===== src/rtl/anim_pkg.sv =====
// rtl/anim_pkg.sv - shared types, base segment table and state encoding for the line animator
//
// Purpose: constants and types used by line_animator and anim_offset.
//   MAX_LINES   - capacity of the base segment table
//   LIDX_W      - width of a segment index
//   line_t      - one segment, endpoints (x0,y0)-(x1,y1)
//   BASE_LINES  - segment positions at offset 0
//   state_e     - sequencer states
//   MODE_*      - values of the mode input
package anim_pkg;

  localparam int MAX_LINES = 4;
  localparam int LIDX_W    = $clog2(MAX_LINES);

  localparam logic MODE_BOUNCE = 1'b0;
  localparam logic MODE_WRAP   = 1'b1;

  typedef struct packed {
    logic [15:0] x0;
    logic [15:0] y0;
    logic [15:0] x1;
    logic [15:0] y1;
  } line_t;

  // Entry 1 sits on the screen corner so offsets push it into the clamp.
  localparam line_t BASE_LINES [MAX_LINES] = '{
    '{x0: 16'd30,  y0: 16'd100, x1: 16'd100, y1: 16'd30 },
    '{x0: 16'd639, y0: 16'd479, x1: 16'd320, y1: 16'd240},
    '{x0: 16'd0,   y0: 16'd0,   x1: 16'd200, y1: 16'd150},
    '{x0: 16'd0,   y0: 16'd479, x1: 16'd200, y1: 16'd300}
  };

  typedef enum logic [2:0] {
    S_START,
    S_CLEAR_REQ,
    S_CLEAR_WAIT,
    S_SETTLE,
    S_DRAW,
    S_STEP
  } state_e;

endpackage


===== src/rtl/anim_offset.sv =====
// rtl/anim_offset.sv - shared segment offset with bounce / wrap stepping
//
// Purpose: holds the offset applied to every segment and its travel
// direction, and advances them once per frame.
// Ports:
//   clk, reset_n  clock, asynchronous active-low reset
//   enable        low = hold offset and direction
//   restart       synchronous return to offset 0, direction up
//   step          advance this cycle (sequencer is in STEP)
//   mode          0 = bounce, 1 = wrap
//   off_next      value the offset holds after this cycle (equals the
//                 current offset whenever no step is taken)
module anim_offset
  import anim_pkg::*;
#(
  parameter int STEPS = 250,
  parameter int STEP  = 1,
  parameter int OFF_W = $clog2(STEPS * STEP + 1)
) (
  input  logic             clk,
  input  logic             reset_n,
  input  logic             enable,
  input  logic             restart,
  input  logic             step,
  input  logic             mode,
  output logic [OFF_W-1:0] off_next
);

  localparam logic [OFF_W-1:0] LIMIT  = OFF_W'(STEPS * STEP);
  localparam logic [OFF_W-1:0] STEP_V = OFF_W'(STEP);

  logic [OFF_W-1:0] off;
  logic             dir_down;
  logic             dir_next;

  always_comb begin
    off_next = off;
    dir_next = dir_down;
    if (enable && step) begin
      if (mode == MODE_WRAP) begin
        // Direction is left alone so a later switch to bounce keeps heading
        // the same way.
        off_next = (off >= LIMIT) ? '0 : off + STEP_V;
      end else if (!dir_down) begin
        if (off >= LIMIT) begin
          off_next = LIMIT - STEP_V;
          dir_next = 1'b1;
        end else if (off + STEP_V >= LIMIT) begin
          // Turn in the same step that reaches the end: no repeated frame.
          off_next = LIMIT;
          dir_next = 1'b1;
        end else begin
          off_next = off + STEP_V;
        end
      end else begin
        if (off == '0) begin
          off_next = STEP_V;
          dir_next = 1'b0;
        end else if (off <= STEP_V) begin
          off_next = '0;
          dir_next = 1'b0;
        end else begin
          off_next = off - STEP_V;
        end
      end
    end
  end

  always_ff @(posedge clk or negedge reset_n) begin
    if (!reset_n) begin
      off      <= '0;
      dir_down <= 1'b0;
    end else if (restart) begin
      off      <= '0;
      dir_down <= 1'b0;
    end else begin
      off      <= off_next;
      dir_down <= dir_next;
    end
  end

endmodule


===== src/rtl/line_animator.sv =====
// rtl/line_animator.sv - frame sequencer driving the screen clearer and line drawer
//
// Purpose: per frame, requests a screen clear and waits for the clearer to
// finish, draws N_LINES segments (each offset and clamped), then steps the
// shared offset.
// Ports:
//   clk, reset_n   clock, asynchronous active-low reset
//   enable         low = freeze all state and outputs
//   restart        one-cycle pulse, same effect as reset
//   mode           0 = bounce, 1 = wrap
//   clear_busy     screen clearer busy
//   clear_req      one-cycle clear start pulse
//   drawer_reset   line drawer reset, low only while drawing
//   x0, y0, x1, y1 endpoints of the segment being drawn
//   line_idx       index of the segment being drawn
//   frame_done     one-cycle pulse per completed frame
module line_animator
  import anim_pkg::*;
#(
  parameter int X_W           = 10,
  parameter int Y_W           = 9,
  parameter int N_LINES       = 2,
  parameter int SETTLE_CYCLES = 5,
  parameter int DRAW_CYCLES   = 400000,
  parameter int STEPS         = 250,
  parameter int STEP          = 1,
  parameter int X_MAX         = 639,
  parameter int Y_MAX         = 479,
  parameter int CLEAR_MAX     = 1000000
) (
  input  logic              clk,
  input  logic              reset_n,
  input  logic              enable,
  input  logic              restart,
  input  logic              mode,
  input  logic              clear_busy,
  output logic              clear_req,
  output logic              drawer_reset,
  output logic [X_W-1:0]    x0,
  output logic [Y_W-1:0]    y0,
  output logic [X_W-1:0]    x1,
  output logic [Y_W-1:0]    y1,
  output logic [LIDX_W-1:0] line_idx,
  output logic              frame_done
);

  localparam int OFF_W   = $clog2(STEPS * STEP + 1);
  localparam int CNT_A   = (DRAW_CYCLES > CLEAR_MAX) ? DRAW_CYCLES : CLEAR_MAX;
  localparam int CNT_TOP = (CNT_A > SETTLE_CYCLES) ? CNT_A : SETTLE_CYCLES;
  localparam int CNT_W   = $clog2(CNT_TOP + 1);

  localparam logic [CNT_W-1:0]  SETTLE_LAST = CNT_W'(SETTLE_CYCLES - 1);
  localparam logic [CNT_W-1:0]  DRAW_LAST   = CNT_W'(DRAW_CYCLES - 1);
  localparam logic [CNT_W-1:0]  CLEAR_LAST  = CNT_W'(CLEAR_MAX - 1);
  localparam logic [LIDX_W-1:0] LAST_IDX    = LIDX_W'(N_LINES - 1);

  state_e            state;
  logic [CNT_W-1:0]  cnt;
  logic              seen_busy;
  logic              frame_drawn;
  logic [OFF_W-1:0]  off_next;
  logic [LIDX_W-1:0] ld_idx;
  logic [X_W-1:0]    ld_x0;
  logic [Y_W-1:0]    ld_y0;
  logic [X_W-1:0]    ld_x1;
  logic [Y_W-1:0]    ld_y1;

  anim_offset #(
    .STEPS (STEPS),
    .STEP  (STEP),
    .OFF_W (OFF_W)
  ) u_offset (
    .clk      (clk),
    .reset_n  (reset_n),
    .enable   (enable),
    .restart  (restart),
    .step     (state == S_STEP),
    .mode     (mode),
    .off_next (off_next)
  );

  function automatic logic [X_W-1:0] clamp_x(input logic [X_W-1:0] base,
                                             input logic [OFF_W-1:0] o);
    logic [X_W:0] sum;
    sum = {1'b0, base} + (X_W+1)'(o);
    return (sum > (X_W+1)'(X_MAX)) ? X_W'(X_MAX) : sum[X_W-1:0];
  endfunction

  function automatic logic [Y_W-1:0] clamp_y(input logic [Y_W-1:0] base,
                                             input logic [OFF_W-1:0] o);
    logic [Y_W:0] sum;
    sum = {1'b0, base} + (Y_W+1)'(o);
    return (sum > (Y_W+1)'(Y_MAX)) ? Y_W'(Y_MAX) : sum[Y_W-1:0];
  endfunction

  // Endpoints for the segment about to enter SETTLE. off_next already holds
  // the stepped offset when leaving STEP, so the new frame sees it at once.
  always_comb begin
    ld_idx = (state == S_DRAW) ? line_idx + 1'b1 : line_idx;
    ld_x0  = clamp_x(X_W'(BASE_LINES[ld_idx].x0), off_next);
    ld_y0  = clamp_y(Y_W'(BASE_LINES[ld_idx].y0), off_next);
    ld_x1  = clamp_x(X_W'(BASE_LINES[ld_idx].x1), off_next);
    ld_y1  = clamp_y(Y_W'(BASE_LINES[ld_idx].y1), off_next);
  end

  always_ff @(posedge clk or negedge reset_n) begin
    if (!reset_n) begin
      state        <= S_START;
      cnt          <= '0;
      seen_busy    <= 1'b0;
      frame_drawn  <= 1'b0;
      line_idx     <= '0;
      clear_req    <= 1'b0;
      drawer_reset <= 1'b1;
      frame_done   <= 1'b0;
      x0           <= X_W'(BASE_LINES[0].x0);
      y0           <= Y_W'(BASE_LINES[0].y0);
      x1           <= X_W'(BASE_LINES[0].x1);
      y1           <= Y_W'(BASE_LINES[0].y1);
    end else if (restart) begin
      state        <= S_START;
      cnt          <= '0;
      seen_busy    <= 1'b0;
      frame_drawn  <= 1'b0;
      line_idx     <= '0;
      clear_req    <= 1'b0;
      drawer_reset <= 1'b1;
      frame_done   <= 1'b0;
      x0           <= X_W'(BASE_LINES[0].x0);
      y0           <= Y_W'(BASE_LINES[0].y0);
      x1           <= X_W'(BASE_LINES[0].x1);
      y1           <= Y_W'(BASE_LINES[0].y1);
    end else if (enable) begin
      case (state)
        S_START: begin
          state     <= S_CLEAR_REQ;
          clear_req <= 1'b1;
        end

        S_CLEAR_REQ: begin
          state     <= S_CLEAR_WAIT;
          clear_req <= 1'b0;
          cnt       <= '0;
          seen_busy <= 1'b0;
        end

        // Done once busy has been seen high and has dropped again; the
        // counter covers a clearer that never answers.
        S_CLEAR_WAIT: begin
          if (clear_busy) begin
            seen_busy <= 1'b1;
          end
          if ((seen_busy && !clear_busy) || cnt == CLEAR_LAST) begin
            cnt       <= '0;
            seen_busy <= 1'b0;
            if (frame_drawn) begin
              state       <= S_STEP;
              frame_done  <= 1'b1;
              frame_drawn <= 1'b0;
            end else begin
              state <= S_SETTLE;
              x0    <= ld_x0;
              y0    <= ld_y0;
              x1    <= ld_x1;
              y1    <= ld_y1;
            end
          end else begin
            cnt <= cnt + 1'b1;
          end
        end

        S_STEP: begin
          state      <= S_SETTLE;
          frame_done <= 1'b0;
          x0         <= ld_x0;
          y0         <= ld_y0;
          x1         <= ld_x1;
          y1         <= ld_y1;
        end

        S_SETTLE: begin
          if (cnt == SETTLE_LAST) begin
            state        <= S_DRAW;
            drawer_reset <= 1'b0;
            cnt          <= '0;
          end else begin
            cnt <= cnt + 1'b1;
          end
        end

        S_DRAW: begin
          if (cnt == DRAW_LAST) begin
            cnt          <= '0;
            drawer_reset <= 1'b1;
            if (line_idx == LAST_IDX) begin
              state       <= S_CLEAR_REQ;
              clear_req   <= 1'b1;
              line_idx    <= '0;
              frame_drawn <= 1'b1;
            end else begin
              state    <= S_SETTLE;
              line_idx <= ld_idx;
              x0       <= ld_x0;
              y0       <= ld_y0;
              x1       <= ld_x1;
              y1       <= ld_y1;
            end
          end else begin
            cnt <= cnt + 1'b1;
          end
        end

        default: begin
          state        <= S_START;
          clear_req    <= 1'b0;
          drawer_reset <= 1'b1;
          frame_done   <= 1'b0;
        end
      endcase
    end
  end

endmodule


===== config.mk =====
export PLATFORM = asap7
export DESIGN_NAME = line_animator
export DESIGN_NICKNAME = d
export VERILOG_FILES = /design/src/rtl/anim_pkg.sv /design/src/rtl/anim_offset.sv /design/src/rtl/line_animator.sv
export SDC_FILE = /design/constraint.sdc
export NUM_CORES = 1
export LEC_CHECK = 0
export BUFFER_PORTS_ARGS = -buffer_cell BUFx3_ASAP7_75t_R
export CAP_MARGIN = 20
export CORE_MARGIN = 1
export CORE_UTILIZATION = 65
export CORNER = BC
export CTS_CLUSTER_SIZE = 30
export DETAILED_ROUTE_END_ITERATION = 12
export GPL_TIMING_DRIVEN = 0
export PLACE_DENSITY = 0.93
export SYNTH_ARGS = -nofsm -noshare
export SYNTH_HDL_FRONTEND = slang
export SYNTH_SLANG_ARGS = --single-unit

===== constraint.sdc =====
# times in ps, capacitances in fF
create_clock -name clk -period 825 [get_ports clk]
set_input_delay 41.25 -clock clk [delete_from_list [all_inputs] [get_ports clk]]
set_output_delay 41.25 -clock clk [all_outputs]
set_load 2 [all_outputs]

==> flow_metrics.env, run 1 <==
export IMPL_outcome="finished, final reports clean"
export IMPL_peakVddDrop_mv=1.32
export IMPL_slew_headroom_pct=73.1
export IMPL_grt_overflow=0
export IMPL_cts_tree="built"
export IMPL_synthTopCellsByArea="DFFASRHQNx1 (33%), XNOR2x2 (5.5%), AO21x1 (5.2%), NAND2x1 (4.5%), AND2x2 (3.4%)"
export IMPL_vias_per_cell=7.79
export IMPL_drc=0
export IMPL_antennaDiodeCount=0
export IMPL_route_m4_wl_um=224
export IMPL_power_density_nw_per_um2=3830
export IMPL_reg2regPathDepth=15
export IMPL_port_buffers=48
export IMPL_row_count=42
export IMPL_leakagePower_nw=61.7
export IMPL_synth_top_area_share_pct=33.1
export IMPL_cp_start_kind="flop"
export IMPL_start_util_pct=66.9
export IMPL_root_buffer="BUFx4"
export IMPL_place_ws_ps=383
export IMPL_avgSynthCellArea_sq_um=0.134
export IMPL_totalPowerFinal_mw=0.385
export IMPL_track_usage_pct=12.8
export IMPL_cp_required_ps=870
export IMPL_fillCellCount=637
export IMPL_critical_path_top_delay_family="simple AND/OR/NAND/NOR gates"
export IMPL_synth_flop_cell="DFFASRHQNx1"
export IMPL_coreArea_sq_um=132
export IMPL_areaGrowthSynthToFinish_pct=13.9
export IMPL_cts_resized_gates=0
export IMPL_hold_path_class="in -> async"
export IMPL_drv_cap=0
export IMPL_final_cell_mix="DFFASRHQNx1 (77), TIEHIx1 (77), INVx1 (68)"
export IMPL_critPathKind="reg -> reg"
export IMPL_seq_area_sq_um=29.2
export IMPL_routed_via_count=6878
export IMPL_syn_inst=657
export IMPL_finalSetupViolCount=0
export IMPL_grt_max_degree=55
export IMPL_die_h_um=13.6
export IMPL_fin_nets=803
export IMPL_clock_latency_ps=50
export IMPL_drive_gt1_share_pct=32.5
export IMPL_crit_top_cell="AND5x1"
export IMPL_first_iter_violations=256
export IMPL_crit_path_max_incr_delay_ps=58
export IMPL_fin_ws_ps=374
export IMPL_worst_setup_path_end_kind="flop"
export IMPL_critPathSlowestCell="DFFASRHQNx1"
export IMPL_placed_area_sq_um=98.4
export IMPL_worst_path_stages=15
export IMPL_ys_warn_count=1
export IMPL_timing_final_hold_violations=0
export IMPL_synth_seq_area_share_pct=33.1
export IMPL_timing_final_crit_share_pct=54.7
export IMPL_htree_levels=3
export IMPL_ys_ff_latch=77
export IMPL_worst_pin_slew_ps=86.0
export IMPL_design_area_sq_um=100
export IMPL_cts_setup_buffers=0
export IMPL_finalCriticalPeriod_ps=451
export IMPL_synth_largest_area_cell="DFFASRHQNx1"
export IMPL_clock_sinks=77
export IMPL_finalMaxSlewViolations=0
export IMPL_skew_ps=3.31
export IMPL_ys_types=48
export IMPL_grt_pass1_vias=6434
export IMPL_io_pins=49
export IMPL_first_pass_iters=4
export IMPL_die_area_sq_um=186
export IMPL_avgRoutedWirePerCell_um=2.13
export IMPL_finalSetupTns_ps=0
export IMPL_cts_clk_slew_worst_paths_ps=20
export IMPL_cts_path_max_buffers=2
export IMPL_cp_num_buf_inv=2
export IMPL_netlist_area_sq_um=88.1
export IMPL_fin_hold_ws_ps=7.95
export IMPL_ant_nets=0
export IMPL_grt_pass1_wl_um=3050
export IMPL_cts_buffers=9
export IMPL_crit_chain="BUFx6f, AND4x2, AOI21x1, AND4x1, OR3x2, BUFx3, AO32x1, FAx1, OR4x1, AND5x1, AOI22x1, AND5x1, AO221x1, AO21x1, OA211x2"
export IMPL_dpl_hpwl_um=1430
export IMPL_wl_m2_um=606
export IMPL_path_max_fanout=10
export IMPL_crit_arrival_ps=496
export IMPL_rsz0062_at_grt="false"
export IMPL_route_m3_wl_um=1000
export IMPL_multi_input_area_sq_um=52.3
export IMPL_async_reset_ff_share_pct=100
export IMPL_max_freq_mhz=2220
export IMPL_wl_um=1890
export IMPL_die_x_um=13.6
export IMPL_gp_congestion=0.599
[per-stage QoR]
stage	util (%)	cells
6_report	76.2	883
3_5_place_dp	74.8	866
2_1_floorplan	-	733
3_3_place_gp	74.5	865
5_1_grt	76.2	883
4_1_cts	76.2	883
[registers in the layout, indices dropped and copies added, names as in the netlist]
register and count:
x1 10, x0 10, line_idx 2, state 3
clear_req 1, y0 9, y1 9, u_offset.off 8
frame_drawn 1, seen_busy 1, drawer_reset 1, frame_done 1
cnt 20, u_offset.dir_down 1
[timing repair]
action | in CTS | in global routing
endpoints found under the setup margin | 0 | 0
hold endpoints to repair | 14 | 0
hold buffers | 1 | 0
[power breakdown]
group          internal (mW)  switching, mW
Combinational         0.0730          0.103
Sequential             0.106        0.00905
Clock                 0.0378         0.0557
[final cells by class]
type	count	area share [%]
Multi-Input combinational cell	469	52.1
Buffer	39	3.37
Tap cell	84	2.44
Clock inverter	5	0.712
Timing Repair Buffer	50	4.58
Sequential cell	77	29.1
Clock buffer	11	1.16
Tie cell	77	3.36
Inverter	71	3.17
[synthesized netlist by cell type (9+ instances only)]
library cell	n
OR4x1	9
AND2x2	34
DFFASRHQNx1	77
OR2x2	16
XNOR2x2	30
AOI22x1	9
OA211x2	20
AO32x1	13
AOI211x1	12
AOI21x1	14
OR3x1	34
BUFx2	26
AND5x1	10
INVx1	68
NOR2x1	19
AND3x1	33
OAI21x1	16
OA21x2	23
AND4x1	18
NAND2x1	45
AO21x1	52
[per-layer routing]
metal	global-route usage [%]	part of all wire [%]	up-vias
M4	3.17	12	74
M2	27.3	32	3731
M1	-	-	2530
M7	0	0	-
M5	3.77	2.9	0
M6	0	0	0
M3	27.9	53	543
[final timing paths]
path | slack [ps] | end | startpoint
min in group clk | 13 | seen_busy | clear_busy
setup / recovery | 374 | y1[0] | u_offset.off[2]
hold reg to reg | 38 | x0[3] | x0[3]
setup reg to reg | 374 | y1[0] | u_offset.off[2]
hold / removal | 8 | y0[7] | reset_n
max in group asynchronous | 730 | drawer_reset | reset_n
[logic make-up (layout without fill, tap and decap cells)]
kind of cell | count (synthesis) | in the layout | synth area share [%]
other cells | 1 | 77 | 0.0496
flops | 77 | 77 | 33.1
compound gates | 191 | 191 | 26.2
buf+inv | 110 | 176 | 7.45
fa+ha+maj | 3 | 3 | 0.695
simple gates | 235 | 235 | 25.1
xor+xnor | 40 | 40 | 7.35
Note: power is estimated with default switching activity, not from simulation.
==> run 2: changes to the inputs <==
--- a/config.mk
+++ b/config.mk
@@ -5,15 +5,16 @@
 export SDC_FILE = /design/constraint.sdc
 export NUM_CORES = 1
 export LEC_CHECK = 0
+export ABC_AREA = 1
 export BUFFER_PORTS_ARGS = -buffer_cell BUFx3_ASAP7_75t_R
 export CAP_MARGIN = 20
 export CORE_MARGIN = 1
-export CORE_UTILIZATION = 65
+export CORE_UTILIZATION = 56
 export CORNER = BC
 export CTS_CLUSTER_SIZE = 30
 export DETAILED_ROUTE_END_ITERATION = 12
 export GPL_TIMING_DRIVEN = 0
-export PLACE_DENSITY = 0.93
+export PLACE_DENSITY = 0.86
 export SYNTH_ARGS = -nofsm -noshare
 export SYNTH_HDL_FRONTEND = slang
 export SYNTH_SLANG_ARGS = --single-unit
==> constraint.sdc (replaced) <==
# times in ps, capacitances in fF
create_clock -name clk -period 380 [get_ports clk]
set_input_delay 19 -clock clk [delete_from_list [all_inputs] [get_ports clk]]
set_output_delay 19 -clock clk [all_outputs]
set_load 2 [all_outputs]
==> flow_metrics.env, run 2 <==
export IMPL_hold_path_class="in -> reg"
export IMPL_leakagePower_nw=65.7
export IMPL_crit_arrival_ps=407
export IMPL_finalSetupViolCount=0
export IMPL_coreArea_sq_um=156
export IMPL_seq_area_sq_um=29.2
export IMPL_regMostFlops="cnt"
export IMPL_top_regs="cnt x20, x0 x10, x1 x10"
export IMPL_finalCriticalPeriod_ps=372
export IMPL_first_pass_iters=4
export IMPL_cts_clk_slew_worst_paths_ps=20
export IMPL_crit_path_max_incr_delay_ps=40
export IMPL_placed_area_sq_um=100
export IMPL_netlist_area_sq_um=89.3
export IMPL_routed_via_count=6613
export IMPL_synth_largest_area_cell="DFFASRHQNx1"
export IMPL_fin_nets=905
export IMPL_wl_um=1780
export IMPL_route_m4_wl_um=178
export IMPL_fin_ws_ps=8.43
export IMPL_path_max_fanout=6
export IMPL_largest_register_ff_count=20
export IMPL_slew_headroom_pct=69.4
export IMPL_root_buffer="BUFx4"
export IMPL_port_buffers=48
export IMPL_synth_flop_cell="DFFASRHQNx1"
export IMPL_crit_chain="BUFx2, NOR2x1, NAND2x1, OAI21x1, AND2x2, OAI21x1, NAND2x1, NAND2x1, FAx1, MAJx2, OAI21x1, NAND2x1, OAI21x1, AND2x2, INVx1, NAND2x1, AOI21x1, AOI21x1"
export IMPL_cts_path_max_buffers=2
export IMPL_critPathSlowestCell="DFFASRHQNx1"
export IMPL_vias_per_cell=6.66
export IMPL_postLayoutCoreUtil_pct=67.3
export IMPL_totalPowerFinal_mw=0.864
export IMPL_areaGrowthSynthToFinish_pct=17.7
export IMPL_outcome="finished, final reports clean"
export IMPL_dr_max_layer_used="M5"
export IMPL_synth_seq_area_share_pct=32.7
export IMPL_max_freq_mhz=2690
export IMPL_track_usage_pct=10.2
export IMPL_drive_gt1_share_pct=28.2
export IMPL_grt_pass1_wl_um=2820
export IMPL_start_util_pct=57.2
export IMPL_timing_final_crit_share_pct=97.8
export IMPL_fillCellCount=832
export IMPL_async_reset_ff_share_pct=100
export IMPL_grt_max_degree=50
export IMPL_ys_warn_count=1
export IMPL_grt_pass1_vias=5939
export IMPL_place_ws_ps=-24.7
export IMPL_power_density_nw_per_um2=8220
export IMPL_cts_tree="built"
export IMPL_mostFrequentLayoutCell="INVx1"
export IMPL_cp_num_buf_inv=2
export IMPL_ant_nets=0
export IMPL_critPathKind="reg -> reg"
export IMPL_multi_input_area_sq_um=52.4
export IMPL_peakVddDrop_mv=2.68
export IMPL_crit_top_cell="NAND2x1"
export IMPL_cp_required_ps=416
export IMPL_design_area_sq_um=105
export IMPL_row_count=46
export IMPL_dpl_hpwl_um=1320
export IMPL_io_pins=49
export IMPL_gp_congestion=0.561
export IMPL_first_iter_violations=111
export IMPL_avgSynthCellArea_sq_um=0.123
export IMPL_die_x_um=14.6
export IMPL_cts_buffers=9
export IMPL_htree_levels=3
export IMPL_route_m3_wl_um=938
export IMPL_finalMaxSlewViolations=0
export IMPL_worst_pin_slew_ps=98.0
export IMPL_synth_top_area_share_pct=32.7
export IMPL_cp_start_kind="flop"
export IMPL_die_h_um=14.6
export IMPL_fin_hold_ws_ps=5.14
export IMPL_ys_ff_latch=77
export IMPL_timing_final_hold_violations=0
export IMPL_syn_inst=727
export IMPL_clock_latency_ps=49
export IMPL_ys_top_cells_by_count="INVx1 (130), DFFASRHQNx1 (77), NAND2x1 (73)"
export IMPL_antennaDiodeCount=0
export IMPL_avgRoutedWirePerCell_um=1.79
export IMPL_grt_overflow=0
export IMPL_drc=0
export IMPL_clock_sinks=77
export IMPL_critical_path_top_delay_family="simple AND/OR/NAND/NOR gates"
export IMPL_ys_types=39
export IMPL_drv_cap=0
export IMPL_synthTopCellsByArea="DFFASRHQNx1 (33%), NAND2x1 (7.1%), NOR2x1 (7.1%), OAI21x1 (6.4%), INVx1 (6.4%)"
export IMPL_final_cell_mix="INVx1 (128), DFFASRHQNx1 (77), TIEHIx1 (77)"
export IMPL_wl_m2_um=624
export IMPL_die_area_sq_um=214
export IMPL_yosys_cell_count_top_type="INVx1"
export IMPL_worst_setup_path_end_kind="flop"
export IMPL_skew_ps=3.27
==> run 2: final cells by class <==
type | count | share of cell area, %
multi-input cells | 487 | 49.9
plain buffers | 26 | 2.00
clock buffers | 10 | 1.10
flip-flops and latches | 77 | 27.8
inverters | 136 | 5.80
tie cells | 77 | 3.20
repair buffers | 82 | 6.98
clock inverters | 6 | 0.707
well taps | 92 | 2.55
==> run 2: layer usage <==
metal | vias up | global-route usage (%)
M1 | 2594 | -
M2 | 3615 | 22.9
M3 | 363 | 22.1
M4 | 41 | 2.12
M5 | 0 | 2.40
M6 | 0 | 0
M7 | - | 0
==> run 2: final timing paths <==
path                                 startpoint              end  slack [ps]  cells past startpoint
worst min register to register            y0[3]            y0[3]          38                      1
min in group asynchronous               reset_n     drawer_reset           9                      5
max in group asynchronous               reset_n            x1[6]         309                      5
worst min-delay path                    restart  u_offset.off[0]           5                      3
worst max register to register  u_offset.off[4]            y1[3]           8                     18
worst max-delay path            u_offset.off[4]            y1[3]           8                     18
==> run 2: worst min-delay path, delay by kind of cell <==
| family | cells | cell delay [ps] |
|---|---|---|
| AND/OR/NAND/NOR | 1 | 14 |
| buffers and inverters | 2 | 33 |
==> run 2: power by group <==
group / switching (mW) / internal (mW)
clock: 0.121 / 0.0850
combinational: 0.240 / 0.160
sequential: 0.0158 / 0.242
==> run 2: metrics by stage <==
| stage | TNS, ps | instances |
|---|---|---|
| finish | 0 | 993 |
| global placement | -230 | 943 |
| global route | -19.8 | 993 |
| floorplan | 0 | 803 |
| detailed placement | -254 | 944 |
| CTS | 0 | 973 |
==> run 2: kinds of logic after synthesis <==
group	count (synthesis)	synth area share, %
AND/OR/NAND/NOR	265	27.8
AO/OA/AOI/OAI	178	22.4
buffers and inverters	162	9.11
flip-flops	77	32.7
XOR/XNOR	38	6.84
adder cells (fa/ha/maj)	6	1.13
other	1	0.0490
==> run 2: repair_timing <==
item | CTS | global route
gates resized for setup | 4 | 6
hold endpoints to repair | 29 | 0
endpoints found under the setup margin | 16 | 12
pin swaps | 2 | 10
setup buffers | 7 | 20
hold buffers | 6 | 0
==> run 3: changes to the inputs <==
--- a/config.mk
+++ b/config.mk
@@ -5,7 +5,6 @@
 export SDC_FILE = /design/constraint.sdc
 export NUM_CORES = 1
 export LEC_CHECK = 0
-export ABC_AREA = 1
 export BUFFER_PORTS_ARGS = -buffer_cell BUFx3_ASAP7_75t_R
 export CAP_MARGIN = 20
 export CORE_MARGIN = 1
==> flow_metrics.env, run 3 (synthesis results as in run 1) <==
export IMPL_violations="negative setup slack"
export IMPL_fillCellCount=720
export IMPL_timing_final_crit_share_pct=100
export IMPL_htree_levels=3
export IMPL_max_freq_mhz=2630
export IMPL_finalSetupTns_ps=-1.45
export IMPL_first_iter_violations=283
export IMPL_critPathKind="reg -> reg"
export IMPL_fin_ws_ps=-0.917
export IMPL_vias_per_cell=7.57
export IMPL_cts_path_max_buffers=2
export IMPL_grt_max_degree=49
export IMPL_port_buffers=48
export IMPL_cts_tree="built"
export IMPL_first_pass_iters=4
export IMPL_fin_nets=855
export IMPL_leakagePower_nw=69.7
export IMPL_reg2regPathDepth=15
export IMPL_route_m4_wl_um=249
export IMPL_row_count=46
export IMPL_crit_path_max_incr_delay_ps=52
export IMPL_track_usage_pct=11.6
export IMPL_cp_num_buf_inv=4
export IMPL_cts_clk_slew_worst_paths_ps=19
export IMPL_finalMaxSlewViolations=0
export IMPL_grt_pass1_wl_um=3160
export IMPL_regMostFlops="cnt"
export IMPL_largest_register_ff_count=20
export IMPL_avgRoutedWirePerCell_um=2.15
export IMPL_io_pins=49
export IMPL_start_util_pct=56.9
export IMPL_peakVddDrop_mv=2.80
export IMPL_design_area_sq_um=106
export IMPL_die_x_um=14.5
export IMPL_die_h_um=14.5
export IMPL_wl_m2_um=648
export IMPL_path_max_fanout=6
export IMPL_cp_required_ps=416
export IMPL_worst_setup_path_end_kind="flop"
export IMPL_drv_cap=0
export IMPL_hold_path_class="in -> async"
export IMPL_slew_headroom_pct=74.1
export IMPL_rrSetupSlack_ps=-0.9
export IMPL_clock_sinks=77
export IMPL_finalCriticalPeriod_ps=381
export IMPL_coreArea_sq_um=155
export IMPL_critPathSlowestCell="DFFASRHQNx1"
export IMPL_top_regs="cnt x20, x0 x10, x1 x10"
export IMPL_rsz0062_at_grt="true"
export IMPL_die_area_sq_um=212
export IMPL_crit_chain="BUFx3, INVx2, BUFx3, AND5x1, AO221x1, AO32x1, FAx1, BUFx3, AO21x1, AO221x1, AO32x1, OA211x2, AOI21x1, AO21x1, OA211x2"
export IMPL_areaGrowthSynthToFinish_pct=20.6
export IMPL_route_m3_wl_um=1090
export IMPL_outcome="finished with violations"
export IMPL_dpl_hpwl_um=1450
export IMPL_root_buffer="BUFx4"
export IMPL_cts_buffers=9
export IMPL_skew_ps=3.81
export IMPL_worstReg2RegEnd="y1[0]"
export IMPL_gp_congestion=0.573
export IMPL_worst_pin_slew_ps=82.8
export IMPL_cp_start_kind="flop"
export IMPL_regToRegStartpoint="state[0]"
export IMPL_drive_gt1_share_pct=37.5
export IMPL_finalSetupViolCount=2
export IMPL_mostFrequentLayoutCell="BUFx3"
export IMPL_crit_top_cell="BUFx3"
export IMPL_timing_final_hold_violations=0
export IMPL_grt_pass1_vias=6411
export IMPL_final_cell_mix="BUFx3 (101), DFFASRHQNx1 (77), TIEHIx1 (77)"
export IMPL_grt_overflow=0
export IMPL_placed_area_sq_um=99.0
export IMPL_critical_path_top_delay_family="compound AO/OA/AOI/OAI gates"
export IMPL_ant_nets=0
export IMPL_wl_um=2020
export IMPL_fin_hold_ws_ps=1.15
export IMPL_clock_latency_ps=50
export IMPL_power_density_nw_per_um2=8360
export IMPL_drc=0
export IMPL_routed_via_count=7134
export IMPL_antennaDiodeCount=0
export IMPL_crit_arrival_ps=417
-- run 3: cell count changes in the layout (fill, tap and decap cells not counted), moves of 23 or more --
cell / change
XNOR2x2: +23
NOR2x1: -52
OR3x1: +33
INVx1: -61
AOI21x1: -24
XOR2x2: -24
BUFx3: +27
NAND2x1: -28
OAI21x1: -33
-- run 3: through the flow --
step / util (%) / cells / setup WS [ps] / power (mW)
floorplan: - / 733 / -16.8 / 0.568
global placement: 63.7 / 873 / -44.3 / 0.625
detailed placement: 63.9 / 874 / -49.9 / 0.633
CTS: 67.6 / 928 / -0.328 / 0.874
global route: 68.6 / 943 / -9.37 / 0.915
finish: 68.6 / 943 / -0.917 / 0.889
-- run 3: repair_timing --
action                                  4_1_cts  5_1_grt
resized for setup                            10        6
endpoints found under the setup margin       16       13
endpoints found under the hold margin        30        0
hold buffers                                  5        0
setup buffers                                35       16
pin swaps                                    14       14
-- run 3: report_power, final --
group | switching, mW | internal, mW | leakage, nW
clock network | 0.122 | 0.0962 | 1.44
logic | 0.238 | 0.186 | 60.1
registers | 0.0168 | 0.229 | 8.17
total | 0.377 | 0.512 | 69.7
-- run 3: worst max-delay path by stage --
stage	cells after the start	slack, ps	startpoint	endpoint
2_1_floorplan	15	-17	u_offset.off[2]	y1[0]
4_1_cts	16	-0.3	state[0]	y1[0]
6_report	15	-0.9	state[0]	y1[0]
5_1_grt	15	-9	state[0]	y1[0]
3_5_place_dp	15	-50	u_offset.off[2]	y1[0]
3_3_place_gp	15	-44	u_offset.off[2]	y1[0]
-- run 3: cell type report --
cell class | instances | area, sq um | area share, %
Inverter | 71 | 3.19 | 3.00
Timing Repair Buffer | 105 | 9.52 | 8.96
Multi-Input combinational cell | 469 | 52.9 | 49.8
Clock buffer | 11 | 1.33 | 1.25
Tie cell | 77 | 3.37 | 3.17
Tap cell | 92 | 2.68 | 2.52
Clock inverter | 5 | 0.700 | 0.658
Sequential cell | 77 | 29.2 | 27.5
Buffer | 36 | 3.40 | 3.20
-- run 3: layer usage --
layer	vias up	share of wire, %	track usage (%)
M7	-	0	0
M6	0	0	0
M5	0	1.9	2.88
M4	51	12	2.59
M3	596	54	25.1
M2	3853	32	25.4
M1	2634	-	-
-- run 3: worst register-to-register path: stages (launching register included) --
cell         delay [ps]
DFFASRHQNx1          52
BUFx3                20
INVx2                 6
BUFx3                16
AND5x1               37
AO221x1              28
AO32x1               25
FAx1                 18
BUFx3                19
AO21x1               16
AO221x1              24
AO32x1               24
OA211x2              26
AOI21x1              19
AO21x1               18
OA211x2              19
